--- src/rtl/echo_detector_pkg.sv ---
// rtl/echo_detector_pkg.sv - shared constants and FSM state encoding for the echo detector
package echo_detector_pkg;

    localparam int DEF_N_BITS   = 32;
    localparam int DEF_CNT_BITS = 24;
    localparam int BLANK_BITS   = 16;

    typedef enum logic [1:0] {
        ST_IDLE   = 2'd0,
        ST_BLANK  = 2'd1,
        ST_SEARCH = 2'd2,
        ST_TRACK  = 2'd3
    } state_t;

endpackage

--- src/rtl/echo_detector_if.sv ---
// rtl/echo_detector_if.sv - sample stream, measurement control and result bundle
interface echo_detector_if
    import echo_detector_pkg::*;
#(
    parameter int N_BITS   = DEF_N_BITS,
    parameter int CNT_BITS = DEF_CNT_BITS
);
    logic                  we;
    logic [N_BITS-1:0]     data_in;
    logic                  start;
    logic [N_BITS-1:0]     threshold;
    logic [BLANK_BITS-1:0] blank_len;
    logic [CNT_BITS-1:0]   max_len;
    logic                  busy;
    logic                  done;
    logic                  timeout;
    logic [CNT_BITS-1:0]   tof;
    logic [N_BITS-1:0]     peak;

    // Sample source and measurement controller side
    modport master (
        output we, data_in, start, threshold, blank_len, max_len,
        input  busy, done, timeout, tof, peak
    );

    // Detector side
    modport slave (
        input  we, data_in, start, threshold, blank_len, max_len,
        output busy, done, timeout, tof, peak
    );
endinterface

--- src/rtl/echo_detector_sample_counter.sv ---
// rtl/echo_detector_sample_counter.sv - saturating sample counter with synchronous clear
module sample_counter #(
    parameter int W = 24
) (
    input  logic         i_clk,
    input  logic         i_rst,
    input  logic         i_clr,
    input  logic         i_en,
    output logic [W-1:0] o_count
);
    logic [W-1:0] r_count;

    // Clear wins over enable; the count sticks at all-ones instead of wrapping
    always_ff @(posedge i_clk or negedge i_rst) begin
        if (!i_rst) begin
            r_count <= '0;
        end else if (i_clr) begin
            r_count <= '0;
        end else if (i_en && (r_count != {W{1'b1}})) begin
            r_count <= r_count + W'(1);
        end
    end

    assign o_count = r_count;
endmodule

--- src/rtl/echo_detector.sv ---
// rtl/echo_detector.sv - threshold echo detector measuring time of flight and echo peak
module echo_detector
    import echo_detector_pkg::*;
#(
    parameter int N_BITS   = DEF_N_BITS,
    parameter int CNT_BITS = DEF_CNT_BITS
) (
    input  logic           clk,
    input  logic           rst,
    echo_detector_if.slave bus
);
    // Wide enough to compare the counter against blank_len without truncation
    localparam int CMP_BITS = ((CNT_BITS > BLANK_BITS) ? CNT_BITS : BLANK_BITS) + 1;

    state_t                r_state;
    state_t                w_state_next;
    logic [CNT_BITS-1:0]   w_count;
    logic [N_BITS-1:0]     r_threshold;
    logic [BLANK_BITS-1:0] r_blank_len;
    logic [CNT_BITS-1:0]   r_max_len;
    logic [CNT_BITS-1:0]   r_tof;
    logic [N_BITS-1:0]     r_peak;
    logic                  r_done;
    logic                  r_timeout;

    logic                  w_start_ok;
    logic                  w_count_en;
    logic                  w_above;
    logic                  w_blank_end;
    logic                  w_expire;
    logic                  w_trigger;
    logic                  w_finish;
    logic                  w_timeout_hit;
    logic [CMP_BITS-1:0]   w_index_p1;

    assign w_start_ok  = (r_state == ST_IDLE) && bus.start;
    assign w_count_en  = bus.we && (r_state != ST_IDLE);
    assign w_above     = bus.data_in > r_threshold;
    // The current sample is the last blanked one when index + 1 reaches blank_len
    assign w_index_p1  = CMP_BITS'(w_count) + CMP_BITS'(1);
    assign w_blank_end = (w_index_p1 == CMP_BITS'(r_blank_len));
    // max_len of zero disables the timeout entirely
    assign w_expire    = (r_max_len != '0) && (w_count == (r_max_len - CNT_BITS'(1)));

    sample_counter #(
        .W (CNT_BITS)
    ) u_sample_counter (
        .i_clk   (clk),
        .i_rst   (rst),
        .i_clr   (w_start_ok),
        .i_en    (w_count_en),
        .o_count (w_count)
    );

    // State register
    always_ff @(posedge clk or negedge rst) begin
        if (!rst) begin
            r_state <= ST_IDLE;
        end else begin
            r_state <= w_state_next;
        end
    end

    // Next-state decode; a trigger takes precedence over timeout on the same sample
    always_comb begin
        w_state_next  = r_state;
        w_trigger     = 1'b0;
        w_finish      = 1'b0;
        w_timeout_hit = 1'b0;
        case (r_state)
            ST_IDLE: begin
                if (bus.start) begin
                    w_state_next = (bus.blank_len == '0) ? ST_SEARCH : ST_BLANK;
                end
            end
            ST_BLANK: begin
                if (bus.we) begin
                    if (w_expire) begin
                        w_state_next  = ST_IDLE;
                        w_timeout_hit = 1'b1;
                    end else if (w_blank_end) begin
                        w_state_next = ST_SEARCH;
                    end
                end
            end
            ST_SEARCH: begin
                if (bus.we) begin
                    if (w_above) begin
                        w_state_next = ST_TRACK;
                        w_trigger    = 1'b1;
                    end else if (w_expire) begin
                        w_state_next  = ST_IDLE;
                        w_timeout_hit = 1'b1;
                    end
                end
            end
            ST_TRACK: begin
                if (bus.we && !w_above) begin
                    w_state_next = ST_IDLE;
                    w_finish     = 1'b1;
                end
            end
            default: begin
                w_state_next = ST_IDLE;
            end
        endcase
    end

    // Configuration capture, result registers and exit pulses
    always_ff @(posedge clk or negedge rst) begin
        if (!rst) begin
            r_threshold <= '0;
            r_blank_len <= '0;
            r_max_len   <= '0;
            r_tof       <= '0;
            r_peak      <= '0;
            r_done      <= 1'b0;
            r_timeout   <= 1'b0;
        end else begin
            r_done    <= w_finish;
            r_timeout <= w_timeout_hit;
            if (w_start_ok) begin
                r_threshold <= bus.threshold;
                r_blank_len <= bus.blank_len;
                r_max_len   <= bus.max_len;
                r_tof       <= '0;
                r_peak      <= '0;
            end else if (w_trigger) begin
                r_tof  <= w_count;
                r_peak <= bus.data_in;
            end else if ((r_state == ST_TRACK) && bus.we && (bus.data_in > r_peak)) begin
                r_peak <= bus.data_in;
            end
        end
    end

    assign bus.busy    = (r_state != ST_IDLE);
    assign bus.done    = r_done;
    assign bus.timeout = r_timeout;
    assign bus.tof     = r_tof;
    assign bus.peak    = r_peak;
endmodule

--- src/flat_wrapper.sv ---
// flat-port wrapper written by rule: the top's interface ports become plain ports
module echo_detector_flat import echo_detector_pkg::*;
#(
    parameter int N_BITS   = DEF_N_BITS,
    parameter int CNT_BITS = DEF_CNT_BITS
)
  (clk, rst, bus_we, bus_data_in, bus_start, bus_threshold, bus_blank_len, bus_max_len, bus_busy, bus_done, bus_timeout, bus_tof, bus_peak);
  echo_detector_if #(.N_BITS(N_BITS), .CNT_BITS(CNT_BITS)) bus_i ();
  input  logic clk;
  input  logic rst;
  input wire logic [$bits(bus_i.we)-1:0] bus_we;
  input wire logic [$bits(bus_i.data_in)-1:0] bus_data_in;
  input wire logic [$bits(bus_i.start)-1:0] bus_start;
  input wire logic [$bits(bus_i.threshold)-1:0] bus_threshold;
  input wire logic [$bits(bus_i.blank_len)-1:0] bus_blank_len;
  input wire logic [$bits(bus_i.max_len)-1:0] bus_max_len;
  output wire logic [$bits(bus_i.busy)-1:0] bus_busy;
  output wire logic [$bits(bus_i.done)-1:0] bus_done;
  output wire logic [$bits(bus_i.timeout)-1:0] bus_timeout;
  output wire logic [$bits(bus_i.tof)-1:0] bus_tof;
  output wire logic [$bits(bus_i.peak)-1:0] bus_peak;
  assign bus_i.we = bus_we;
  assign bus_i.data_in = bus_data_in;
  assign bus_i.start = bus_start;
  assign bus_i.threshold = bus_threshold;
  assign bus_i.blank_len = bus_blank_len;
  assign bus_i.max_len = bus_max_len;
  assign bus_busy = bus_i.busy;
  assign bus_done = bus_i.done;
  assign bus_timeout = bus_i.timeout;
  assign bus_tof = bus_i.tof;
  assign bus_peak = bus_i.peak;
  echo_detector #(.N_BITS(N_BITS), .CNT_BITS(CNT_BITS)) u_core (.clk(clk), .rst(rst), .bus(bus_i));
endmodule
--- config.mk ---
export PLATFORM = asap7
export DESIGN_NAME = echo_detector_flat
export DESIGN_NICKNAME = d
export VERILOG_FILES = /design/src/rtl/echo_detector_pkg.sv /design/src/rtl/echo_detector_if.sv /design/src/rtl/echo_detector_sample_counter.sv /design/src/rtl/echo_detector.sv /design/src/flat_wrapper.sv
export SDC_FILE = /design/constraint.sdc
export NUM_CORES = 1
export LEC_CHECK = 0
export ABC_AREA = 1
export BUFFER_PORTS_ARGS = -buffer_cell BUFx3_ASAP7_75t_R
export CORE_UTILIZATION = 39
export CORNER = TC
export CTS_CLUSTER_SIZE = 10
export DETAILED_ROUTE_END_ITERATION = 8
export PLACE_DENSITY = 0.56
export SLEW_MARGIN = 20
export SYNTH_ARGS = -nofsm -noshare
export SYNTH_HDL_FRONTEND = slang
export SYNTH_SLANG_ARGS = --single-unit
--- constraint.sdc ---
# times in ps, capacitances in fF
create_clock -name clk -period 510 [get_ports clk]
set_input_delay 102 -clock clk [delete_from_list [all_inputs] [get_ports clk]]
set_output_delay 102 -clock clk [all_outputs]
set_load 2 [all_outputs]
# [Word-level counts from Yosys, hierarchy flattened]
# Cells that the tools add are included.
[totals] in_bits=108 word_cells=69 register_bits=156 output_inout_bits=59
[op_classes] order_cmp=2 n_addsub=3 reduce_logical=16 n_eq_ne=12 n_mux=27
[ops] operator="$mux W24" n=4
[ops] operator="$mux W32" n=3
[ops] operator="$gt A32 B32 Y1" n=2
[ops] operator="$add A24 B1 Y25 const B" n=1
[ops] operator="$eq A25 B16 Y1" n=1
[ops] operator="$add A24 B1 Y24 const B" n=1
[ops] operator="$eq A24 B24 Y1" n=1
[ops] operator="$ne A24 B24 Y1 const B" n=1
[ops] operator="$reduce_bool A24 Y1" n=1
[ops] operator="$sub A24 B1 Y24 const B" n=1
[ops] operator="$mux W2" n=9
[ops] operator="$logic_not A16 Y1" n=1
[ops] operator="$mux W1" n=9
[ops] operator="$pmux W2 S4" n=1
[ops] operator="$logic_and A1 B1 Y1" n=7
[ops] operator="$ne A2 B2 Y1 const B" n=3
[ops] operator="$ne A3 B1 Y1 const B" n=2
[ops] operator="$reduce_and A6 Y1" n=1
[ops] operator="$reduce_bool A2 Y1" n=3
[ops] operator="$eq A2 B2 Y1 const B" n=2
[ops] operator="$reduce_bool A3 Y1" n=1
[ops] operator="$eq A2 B1 Y1 const B" n=1
[ops] operator="$logic_not A2 Y1" n=1
[ops] operator="$ne A2 B1 Y1 const B" n=1
[ops] operator="other kinds (2)" n=2

# [Longest topological paths before layout]
# Gate-level depths: netlist of the first run.
[logic_depth] ltp_word=7 mapped_depth=17

# [Cells and area by module]
# A second synthesis of the first run with hierarchy kept.
[hier_totals] cells_unflattened=1466 area_unflattened_um2=185.049
[modules_own_cells] module="echo_detector" area_each_um2=156.385 instances=1 cells_each=1241
[modules_own_cells] module="sample_counter" area_each_um2=28.664 instances=1 cells_each=225

# [Worst setup path after synthesis of the first run]
# OpenSTA, ideal clock, no wires.
[synth_timing] path_type="in2reg" start="input port bus_data_in[23]" end="register u_core.r_peak[22], in the netlist u_core.bus.peak[22]" required_ps=481.4 stages=17 t_arrival_ps=401.3 slack_ps=80.0 setup_ps=28.6 cell_sequence="NOR2x1 > INVx2 > OAI21x1 > NOR2x2 > AND2x4 > NAND2x2 > NOR3x1 > INVx2 > NOR2x1 > OAI21x1 > NOR2x2 > AO21x1 > BUFx3 > OR2x2 > BUFx6f > BUFx12f > OAI21x1"
[synth_between] elab_chain_len=6 word_cells_on_any_way=9 cone_classes="2 x order compare; 5 x mux; 2 x reduce/logical"
[synth_rtl] item="start: declaration" line="flat_wrapper.sv:12" source="input wire logic [$bits(bus_i.data_in)-1:0] bus_data_in;"
[synth_rtl] item="$gt A32 B32 Y1" line="echo_detector.sv:38" source="assign w_above = bus.data_in > r_threshold;"
[synth_rtl] item="$mux W1" line="echo_detector.sv:88" source="if (w_above) begin"
[synth_rtl] item="$mux W1" line="echo_detector.sv:87" source="if (bus.we) begin"
[synth_rtl] item="$mux W1" line="echo_detector.sv:70" source="case (r_state)"
[synth_rtl] item="$mux W32" line="echo_detector.sv:128" source="end else if (w_trigger) begin"
[synth_rtl] item="$mux W32" line="echo_detector.sv:122" source="if (w_start_ok) begin"
[synth_rtl] item="end signal: assignment" line="echo_detector.sv:130" source="r_peak <= bus.data_in;"
[synth_rtl] item="end signal: assignment" line="echo_detector.sv:132" source="r_peak <= bus.data_in;"
[synth_rtl] item="end: declaration" line="echo_detector.sv:22" source="logic [N_BITS-1:0] r_peak;"
# Parallel ways exist; a longest one is shown, timed or not.
# A chain may end at the register's enable or synchronous reset.

# [Worst setup path after layout of the first run]
[layout_timing] start="register u_core.u_sample_counter.r_count[1], in the netlist u_core.u_sample_counter.o_count[1]" end="register u_core.r_state[1]"
[layout_between] elab_chain_len=5 word_cells_on_any_way=10 cone_classes="1 x add/sub; 4 x eq/ne; 3 x mux; 2 x reduce/logical"
[layout_rtl] item="start: declaration" line="echo_detector_sample_counter.sv:11" source="logic [W-1:0] r_count;"
[layout_rtl] item="start signal: assignment" line="echo_detector_sample_counter.sv:20" source="r_count <= r_count + W'(1);"
[layout_rtl] item="branches (longest 5 deep; another with $add A24 B1 Y25)"
[layout_rtl] item="end signal: assignment" line="echo_detector.sv:60" source="r_state <= w_state_next;"
[layout_rtl] item="end: declaration" line="echo_detector.sv:15" source="state_t r_state;"
# Several ways; the timed one is not identified. The select of a mux whose other input is x is not followed.

==> results of run 1 <==
[per-layer routing]
layer | share of wire | wire (um) | track usage
M6 | 0 | 0 | 0
M5 | 0.035 | 133 | 0.0301
M3 | 0.49 | 1850 | 0.175
M4 | 0.060 | 228 | 0.0263
M7 | 0 | 0 | 0
M2 | 0.42 | 1580 | 0.210
[flip-flops by register name (all words and copies together) (netlist names)]
| register | cells |
|---|---|
| u_core.r_max_len | 24 |
| u_core.r_threshold | 32 |
| u_core.bus.tof | 24 |
| u_core.bus.peak | 32 |
| u_core.u_sample_counter.o_count | 24 |
| u_core.r_state | 2 |
| u_core.bus.timeout | 1 |
| u_core.r_blank_len | 16 |
| u_core.bus.done | 1 |
[kinds of logic after synthesis]
| logic type | count (synthesis) | synth area share |
|---|---|---|
| AO/OA/AOI/OAI | 336 | 0.225 |
| XOR/XNOR | 69 | 0.0662 |
| adder cells (fa/ha/maj) | 5 | 0.00388 |
| buffers and inverters | 262 | 0.0858 |
| flip-flops | 156 | 0.350 |
| other | 1 | 0.000259 |
| AND/OR/NAND/NOR | 444 | 0.269 |
[cell usage after synthesis, types with 17 or more instances]
library cell / count
AND2x2: 27
AND3x1: 18
AO21x1: 84
AO32x1: 23
AOI21x1: 31
AOI22x1: 17
BUFx2: 41
DFFASRHQNx1: 156
INVx1: 193
NAND2x1: 95
NAND3x1: 25
NOR2x1: 184
OA21x2: 19
OAI21x1: 112
OAI22x1: 24
XNOR2x2: 18
XOR2x2: 43
[power breakdown]
part           internal [mW]  switching, mW  total, mW  leakage, nW
clock                  0.173          0.154      0.328         7.18
sequential             0.501          0.184      0.685         25.3
combinational          0.529          0.600       1.13          103
[cell usage in the layout (no fill, tap or decap), types with 3 or more instances in the layout]
cell type,instances
INVx1,193
NOR2x1,184
BUFx3,180
DFFASRHQNx1,156
TIEHIx1,156
OAI21x1,112
NAND2x1,95
AO21x1,83
XOR2x2,43
AOI21x1,31
AND2x2,27
NAND3x1,25
OAI22x1,24
AO32x1,23
OA21x2,19
BUFx10,19
XNOR2x2,18
AND3x1,18
AOI22x1,17
NAND2x2,16
NOR3x1,16
NOR2x2,14
AO22x1,12
OR3x1,12
OR2x2,11
INVx2,10
OA211x2,9
AND4x1,6
XOR2x1,6
OR4x1,6
MAJx2,5
INVx4,5
NAND3x2,4
INVx5,4
BUFx6f,4
NOR3x2,3
[worst max-delay path, cell delays in order, from the launching register on]
cell and delay (ps):
DFFASRHQNx1 91, NOR3x2 48, NAND3x2 34, NOR2x2 29, NAND3x2 46, INVx4 23, NAND2x1 21, AOI22x1 19
NAND2x1 22, INVx1 14, NAND3x1 20, NOR2x1 18, NOR2x1 19, OAI21x1 16, NAND2x2 15
[worst max path at each step]
stage                          endpoint  slack [ps]  cells after the start
floorplan           u_core.bus.peak[22]          80                     17
global placement     u_core.bus.peak[1]          30                     14
detailed placement   u_core.bus.peak[1]          29                     14
CTS                   u_core.r_state[1]          46                     14
global route          u_core.r_state[1]          29                     14
finish                u_core.r_state[1]          49                     14
[layout make-up]
type	count	area, um2
clock buffers	21	4.02
repair buffers	186	16.6
well taps	152	4.43
tie cells	156	6.82
fillers	2297	229
inverters	204	9.11
multi-input cells	854	95.3
clock inverters	11	1.02
flip-flops and latches	156	59.1
[stage by stage]
stage	hold slack, ps	std cells	setup slack [ps]	util
final	25.9	1740	49.2	0.462
after CTS	19.9	1740	45.7	0.462
after detailed placement	56.6	1708	28.7	0.450
after global placement	56.2	1708	30.3	0.450
after global routing	15.8	1740	29.3	0.462
after floorplan	54.1	1428	80.0	-
==> flow_summary.yaml, run 1 <==
critical_path:
  crit_path_start_kind: "flip-flop"
  reg2reg_slack_ps: 49
  reg2reg_to: "u_core.r_state[1]"
  crit_type: "flip-flop to flip-flop"
  critPathMaxFanout: 9
  critical_path.endpoint_type: "flip-flop"
  cp.required_ps: 583
  r2r_start: "u_core.u_sample_counter.o_count[1]"
  startpoint: "u_core.u_sample_counter.o_count[1]"
  cp.arrival_ps: 534
  rr_worst_depth: 14
cts:
  cts_made_buffers: 17
  htree_levels: 4
  cts_hold_buf: 0
  cts_sinks: 156
  cts_resized: 0
  cts_tree: "built"
  clockBufferDepth: 2
  clkTransAtPathRegs_ps: 17
  post_cts.repair.setup_buffers: 0
  clockRootBuffer: "BUFx4"
  worstSkewPairLatency_ps: 94
floorplan:
  num_rows: 76
  ios: 167
  core-area_um2: 426
  initial_core_util: 0.397
  die_h_um: 22.8
  die_x_um: 22.8
  die_area_um2: 520
job:
  cap_violations: 0
synth:
  synth_area_per_cell_um2: 0.133
  synth_top_area_frac: 0.350
  ys_ff_latch: 156
  yosys.area.top_type: "DFFASRHQNx1"
  async_reset_ff_frac: 1.00
  synth_cells: 1273
  synth_cell_types: 45
  yosysWarnings: 1
  seq_area_frac_synth: 0.350
  synth_ff_type: "DFFASRHQNx1"
  netlist_area_um2: 169
  netlist_top_cells_area: "DFFASRHQNx1 (35%), NOR2x1 (9.5%), OAI21x1 (7.7%), INVx1 (5.0%), NAND2x1 (4.9%)"
grt:
  grt_pass1_vias: 11000
  track_usage: 0.0899
  gr-total-overflow: 0
  grt_start_max_net_pins: 85
  grt_pass1_wl_um: 5950
place:
  port_buffers: 166
  dp_hpwl_um: 2930
  globalplace.congestion: 0.575
  placed_area_um2: 191
finish:
  drive_above_1_share: 0.256
  final_nets: 1683
  final_cell_area_um2: 196
  areaGrowthSynthToFinish_pct: 16.3
  antenna_cells: 0
detailed_routing:
  drc_errors: 0
  wl_um: 3790
  viasPerCell: 6.79
  drt_iter0_drc: 252
  wl_per_cell_um: 2.18
  vias: 11800
  ant_nets: 0
  drtPass1Iterations: 4
timing:
  worst_pin_slew_ps: 243
  rsz0062_at_grt: "false"
  setup_tns_ps: 0
  slew_headroom: 0.239
  setup_violations: 0
  layout_min_cycle_time_ps: 461
  final-hold-violation-count: 0
  fin_crit_sh: 0.904
  slew_violations: 0
  fin_skew_ps: 8.78
  fmax_mhz: 2170
power:
  irDropWorstVdd_v: 0.00373
  power_mw: 2.14
  power_density_nw_per_um2: 10900
  p_leak_nw: 136
worst_hold_path:
  hold_path_class: "input pin to flip-flop"
  min_to: "u_core.r_max_len[21]"
  min_path_cells: 2
  min_from: "bus_max_len[21]"
status:
  outcome: "complete, no violations"
Note: power is estimated with default switching activity, not from simulation.
==> run 2: changes to the inputs <==
CORE_ASPECT_RATIO = 2   (was not set)
==> run 2 against run 1 <==
  * Combinational power is essentially flat
  * Routed wire length rose by 3.4%
  * Register-to-register slack gained 2 ps
  * Setup slack improved by 1.8 ps
  * Final cell count increased by 3.7%
  * Non-clock buffer count grew 2
  * Sequential share of layout area down 0.62 points
  * Core utilization up 0.66 points
  * First-iteration DRC count decreased by 35%
  * Via count decreased by 2.0%
==> flow_summary.yaml, run 2 (synthesis results as in run 1) <==
finish:
  final_cell_mix: "INVx1 (193), NOR2x1 (184), BUFx3 (178), DFFASRHQNx1 (156), TIEHIx1 (156)"
  layout_commonest_cell: "INVx1"
  final_nets: 1685
  utilization: 0.468
  fin_cells: 1804
  drive_above_1_share: 0.256
  fill_cells: 2331
  areaGrowthSynthToFinish_pct: 18.7
  antenna_cells: 0
detailed_routing:
  wl_um: 3920
  drc_errors: 0
  vias: 11600
  m4WireLength_um: 206
  wl_per_cell_um: 2.17
  viasPerCell: 6.42
  wirelength_m2_um: 1310
  drt_iter0_drc: 163
  drtPass1Iterations: 4
  wl_m3_um: 2270
  ant_nets: 0
cts:
  cts_resized: 0
  clkTransAtPathRegs_ps: 13
  cts_tree: "built"
  cts_made_buffers: 17
  worstSkewPairLatency_ps: 81
  htree_levels: 4
  cts_hold_buf: 0
  cts_sinks: 156
  clockRootBuffer: "BUFx8"
  post_cts.repair.setup_buffers: 0
  clockBufferDepth: 2
critical_path:
  crit_type: "flip-flop to flip-flop"
  crit_path_start_kind: "flip-flop"
  cp.required_ps: 568
  cp.arrival_ps: 517
  critPathMaxFanout: 6
  critical_path.endpoint_type: "flip-flop"
status:
  outcome: "complete, no violations"
floorplan:
  ios: 167
  die_area_um2: 525
  die_x_um: 16.7
  num_rows: 108
  initial_core_util: 0.394
  core-area_um2: 428
  die_h_um: 31.4
power:
  pwr-share-comb: 0.505
  power.share.clock: 0.189
  p_leak_nw: 140
  share_seq_of_total_power: 0.306
  power_density_nw_per_um2: 11200
  switching_share: 0.420
  power_switching_mw: 0.942
  internal_power_mw: 1.30
  irDropWorstVdd_v: 0.00382
place:
  globalplace.congestion: 0.603
  port_buffers: 166
  placed_cells: 1774
  dp_hpwl_um: 3170
timing:
  layout_min_cycle_time_ps: 459
  fin_skew_ps: 7.50
  fin_crit_sh: 0.900
  setup_violations: 0
  slew_headroom: 0.174
  rsz0062_at_grt: "false"
  slew_violations: 0
  final-hold-violation-count: 0
  setup_tns_ps: 0
  worst_pin_slew_ps: 264
  fmax_mhz: 2180
grt:
  grt_pass1_wl_um: 6050
  grt_start_max_net_pins: 75
  track_usage: 0.0921
  grt_pass1_vias: 11300
  gr-total-overflow: 0
job:
  cap_violations: 0
worst_hold_path:
  hold_path_class: "input pin to asynchronous set/reset pin"
==> run 2: changes by cell type in the layout (fill, tap and decap cells not counted), sizes merged <==
cell,previous run,this run
BUF,207,213
INV,215,209
==> run 2: power groups by stage <==
| stage | Combinational [mW] | Clock (mW) | Sequential (mW) |
|---|---|---|---|
| 6_report | 1.13 | 0.424 | 0.685 |
| 5_1_grt | 1.19 | 0.442 | 0.700 |
| 4_1_cts | 1.14 | 0.431 | 0.689 |
| 3_5_place_dp | 1.14 | 0 | 0.695 |
| 3_3_place_gp | 1.13 | 0 | 0.693 |
| 2_1_floorplan | 1.01 | 0 | 0.652 |
==> run 2: final timing paths <==
check,from,to,slack [ps],depth (start not counted)
hold / removal,rst,u_core.r_threshold[19],34,1
setup / recovery,u_core.u_sample_counter.o_count[4],u_core.r_state[1],51,15
hold reg to reg,u_core.bus.tof[1],u_core.bus.tof[1],56,1
max in group asynchronous,rst,u_core.r_max_len[23],325,2
min in group clk,bus_max_len[17],u_core.r_max_len[17],40,2
setup reg to reg,u_core.u_sample_counter.o_count[4],u_core.r_state[1],51,15
==> run 2: worst max-delay path: stages, from the launching register on <==
cell and delay (ps):
DFFASRHQNx1 96, NOR2x1 43, NAND2x2 26, NOR3x1 28
NAND2x2 28, NOR2x2 26, NAND2x2 24, OAI21x1 21
XNOR2x1 26, NAND2x1 19, INVx1 14, NAND3x1 18
NOR2x1 15, NOR2x1 18, OAI21x1 16, NAND2x2 15
==> run 2: layout make-up <==
| class | instances | area [um2] | area share |
|---|---|---|---|
| multi-input combinational | 854 | 95.3 | 0.475 |
| sequential | 156 | 59.1 | 0.295 |
| timing repair buffer | 188 | 17.0 | 0.0850 |
| inverter | 204 | 9.11 | 0.0454 |
| tie | 156 | 6.82 | 0.0340 |
| clock buffer | 25 | 6.53 | 0.0326 |
| tap | 216 | 6.30 | 0.0314 |
| clock inverter | 5 | 0.379 | 0.00189 |
==> run 2: through the flow <==
step / setup WS [ps] / area [um2] / power [mW] / hold slack, ps
detailed placement: 35.9 / 194 / 1.83 / 56.4
global route: 33.2 / 201 / 2.34 / 34.7
finish: 51.0 / 201 / 2.24 / 34.2
floorplan: 80.0 / 176 / 1.66 / 54.1
CTS: 49.3 / 201 / 2.26 / 35.3
global placement: 39.4 / 194 / 1.82 / 56.1
==> run 2: metal layers <==
metal / track usage / part of all wire / vias to the layer above
M7: 0 / 0 / -
M1: - / - / 4566
M4: 0.0185 / 0.053 / 84
M3: 0.220 / 0.58 / 445
M6: 0 / 0 / 0
M2: 0.175 / 0.33 / 6493
M5: 0.0270 / 0.032 / 2
==> run 3: changes to the inputs <==
RECOVER_POWER = 25   (was not set)
==> run 3 against run 2 <==
  * The run now ends with slew limit unresolved
  * Design area about the same
  * Sequential share of layout area about the same
  * Fmax unchanged
  * Sequential power about the same
  * Flip-flop and latch count unchanged
  * Non-clock buffer count unchanged
  * Worst hold slack improved by 5.6 ps
  * Count of clock-buffer cells in the layout unchanged
  * Clock skew unchanged
  * Clock power about the same
==> flow_summary.yaml, run 3 (synthesis results as in run 1) <==
status:
  outcome: "finished, violations left"
  failed_checks: "slew limit"
timing:
  final-hold-violation-count: 0
  setup_violations: 0
  layout_min_cycle_time_ps: 459
  setup_tns_ps: 0
  hold_slack_ps: 39.8
  slew_violations: 17
  fin_skew_ps: 7.50
  rsz0062_at_grt: "false"
  fin_crit_sh: 0.900
  fmax_mhz: 2180
  worst_pin_slew_ps: 326
  slew_headroom: -0.0182
  setup_slack_ps: 51.0
detailed_routing:
  wl_m3_um: 2280
  wirelength_m2_um: 1310
  drc_errors: 0
  vias: 11600
  wl_per_cell_um: 2.17
  m4WireLength_um: 206
  ant_nets: 0
  viasPerCell: 6.42
  drtPass1Iterations: 4
  wl_um: 3920
  drt_iter0_drc: 163
floorplan:
  core-area_um2: 428
  initial_core_util: 0.394
  num_rows: 108
  ios: 167
  die_x_um: 16.7
  die_area_um2: 525
  die_h_um: 31.4
place:
  placed_area_um2: 194
  placed_cells: 1774
  port_buffers: 166
  globalplace.congestion: 0.603
  dp_hpwl_um: 3170
  post-place-ws_ps: 35.9
power:
  power_switching_mw: 0.942
  p_leak_nw: 139
  internal_power_mw: 1.30
  power.share.clock: 0.189
  power_density_nw_per_um2: 11200
  pwr-share-comb: 0.505
  power_mw: 2.24
  switching_share: 0.420
  share_seq_of_total_power: 0.306
  irDropWorstVdd_v: 0.00382
job:
  cap_violations: 0
cts:
  post_cts.repair.setup_buffers: 0
  cts_hold_buf: 0
  cts_resized: 0
  clockRootBuffer: "BUFx8"
  cts_made_buffers: 17
  cts_sinks: 156
  clkTransAtPathRegs_ps: 14
  clockBufferDepth: 2
  cts_tree: "built"
  worstSkewPairLatency_ps: 81
  htree_levels: 4
finish:
  areaGrowthSynthToFinish_pct: 18.7
  final_cell_mix: "INVx1 (193), NOR2x1 (184), BUFx3 (178), DFFASRHQNx1 (156), TIEHIx1 (156)"
  utilization: 0.468
  final_nets: 1685
  final_cell_area_um2: 200
  layout_commonest_cell: "INVx1"
  drive_above_1_share: 0.256
  antenna_cells: 0
  fin_cells: 1804
critical_path:
  cp.arrival_ps: 517
  cp.required_ps: 568
  crit_path_start_kind: "flip-flop"
  critPathMaxFanout: 6
  reg2reg_slack_ps: 51
  crit_type: "flip-flop to flip-flop"
  critical_path.endpoint_type: "flip-flop"
grt:
  track_usage: 0.0921
  grt_pass1_wl_um: 6050
  grt_start_max_net_pins: 75
  grt_pass1_vias: 11300
  gr-total-overflow: 0
worst_hold_path:
  hold_path_class: "input pin to flip-flop"
run 3: cell count changes in the layout (fill, tap and decap cells not counted):
cell,previous run,this run
BUFx4,1,0
BUFx10,2,1
BUFx2,2,4
run 3: power by group through the flow:
stage | logic (mW) | clock network [mW] | registers, mW
floorplan | 1.01 | 0 | 0.652
global placement | 1.13 | 0 | 0.693
detailed placement | 1.14 | 0 | 0.695
CTS | 1.14 | 0.431 | 0.689
global route | 1.19 | 0.442 | 0.700
finish | 1.13 | 0.424 | 0.686
run 3: critical path, cell delays in order (launching register included):
cell,delay [ps]
DFFASRHQNx1,96
NOR2x1,43
NAND2x2,26
NOR3x1,28
NAND2x2,28
NOR2x2,26
NAND2x2,24
OAI21x1,21
XNOR2x1,26
NAND2x1,19
INVx1,14
NAND3x1,18
NOR2x1,15
NOR2x1,18
OAI21x1,16
NAND2x2,15
run 3: path summary, 6_finish.rpt:
| kind | from | end | cells past startpoint |
|---|---|---|---|
| setup / recovery | u_core.u_sample_counter.o_count[4] | u_core.r_state[1] | 15 |
| hold / removal | bus_max_len[17] | u_core.r_max_len[17] | 2 |
| setup reg to reg | u_core.u_sample_counter.o_count[4] | u_core.r_state[1] | 15 |
| hold reg to reg | u_core.bus.tof[1] | u_core.bus.tof[1] | 1 |
| max in group asynchronous | rst | u_core.bus.tof[12] | 2 |
| min in group asynchronous | rst | u_core.r_threshold[19] | 1 |
run 3: layout make-up:
class,instances,area [um2]
fillers,2331,228
multi-input cells,854,95.3
flip-flops and latches,156,59.1
repair buffers,188,16.9
inverters,204,9.11
tie cells,156,6.82
clock buffers,25,6.53
well taps,216,6.30
clock inverters,5,0.379
run 3: layer usage:
| metal | GRT usage | up-vias | part of all wire |
|---|---|---|---|
| M1 | - | 4566 | - |
| M2 | 0.175 | 6492 | 0.33 |
| M3 | 0.220 | 445 | 0.58 |
| M4 | 0.0185 | 84 | 0.053 |
| M5 | 0.0270 | 2 | 0.032 |
| M6 | 0 | 0 | 0 |
| M7 | 0 | - | 0 |
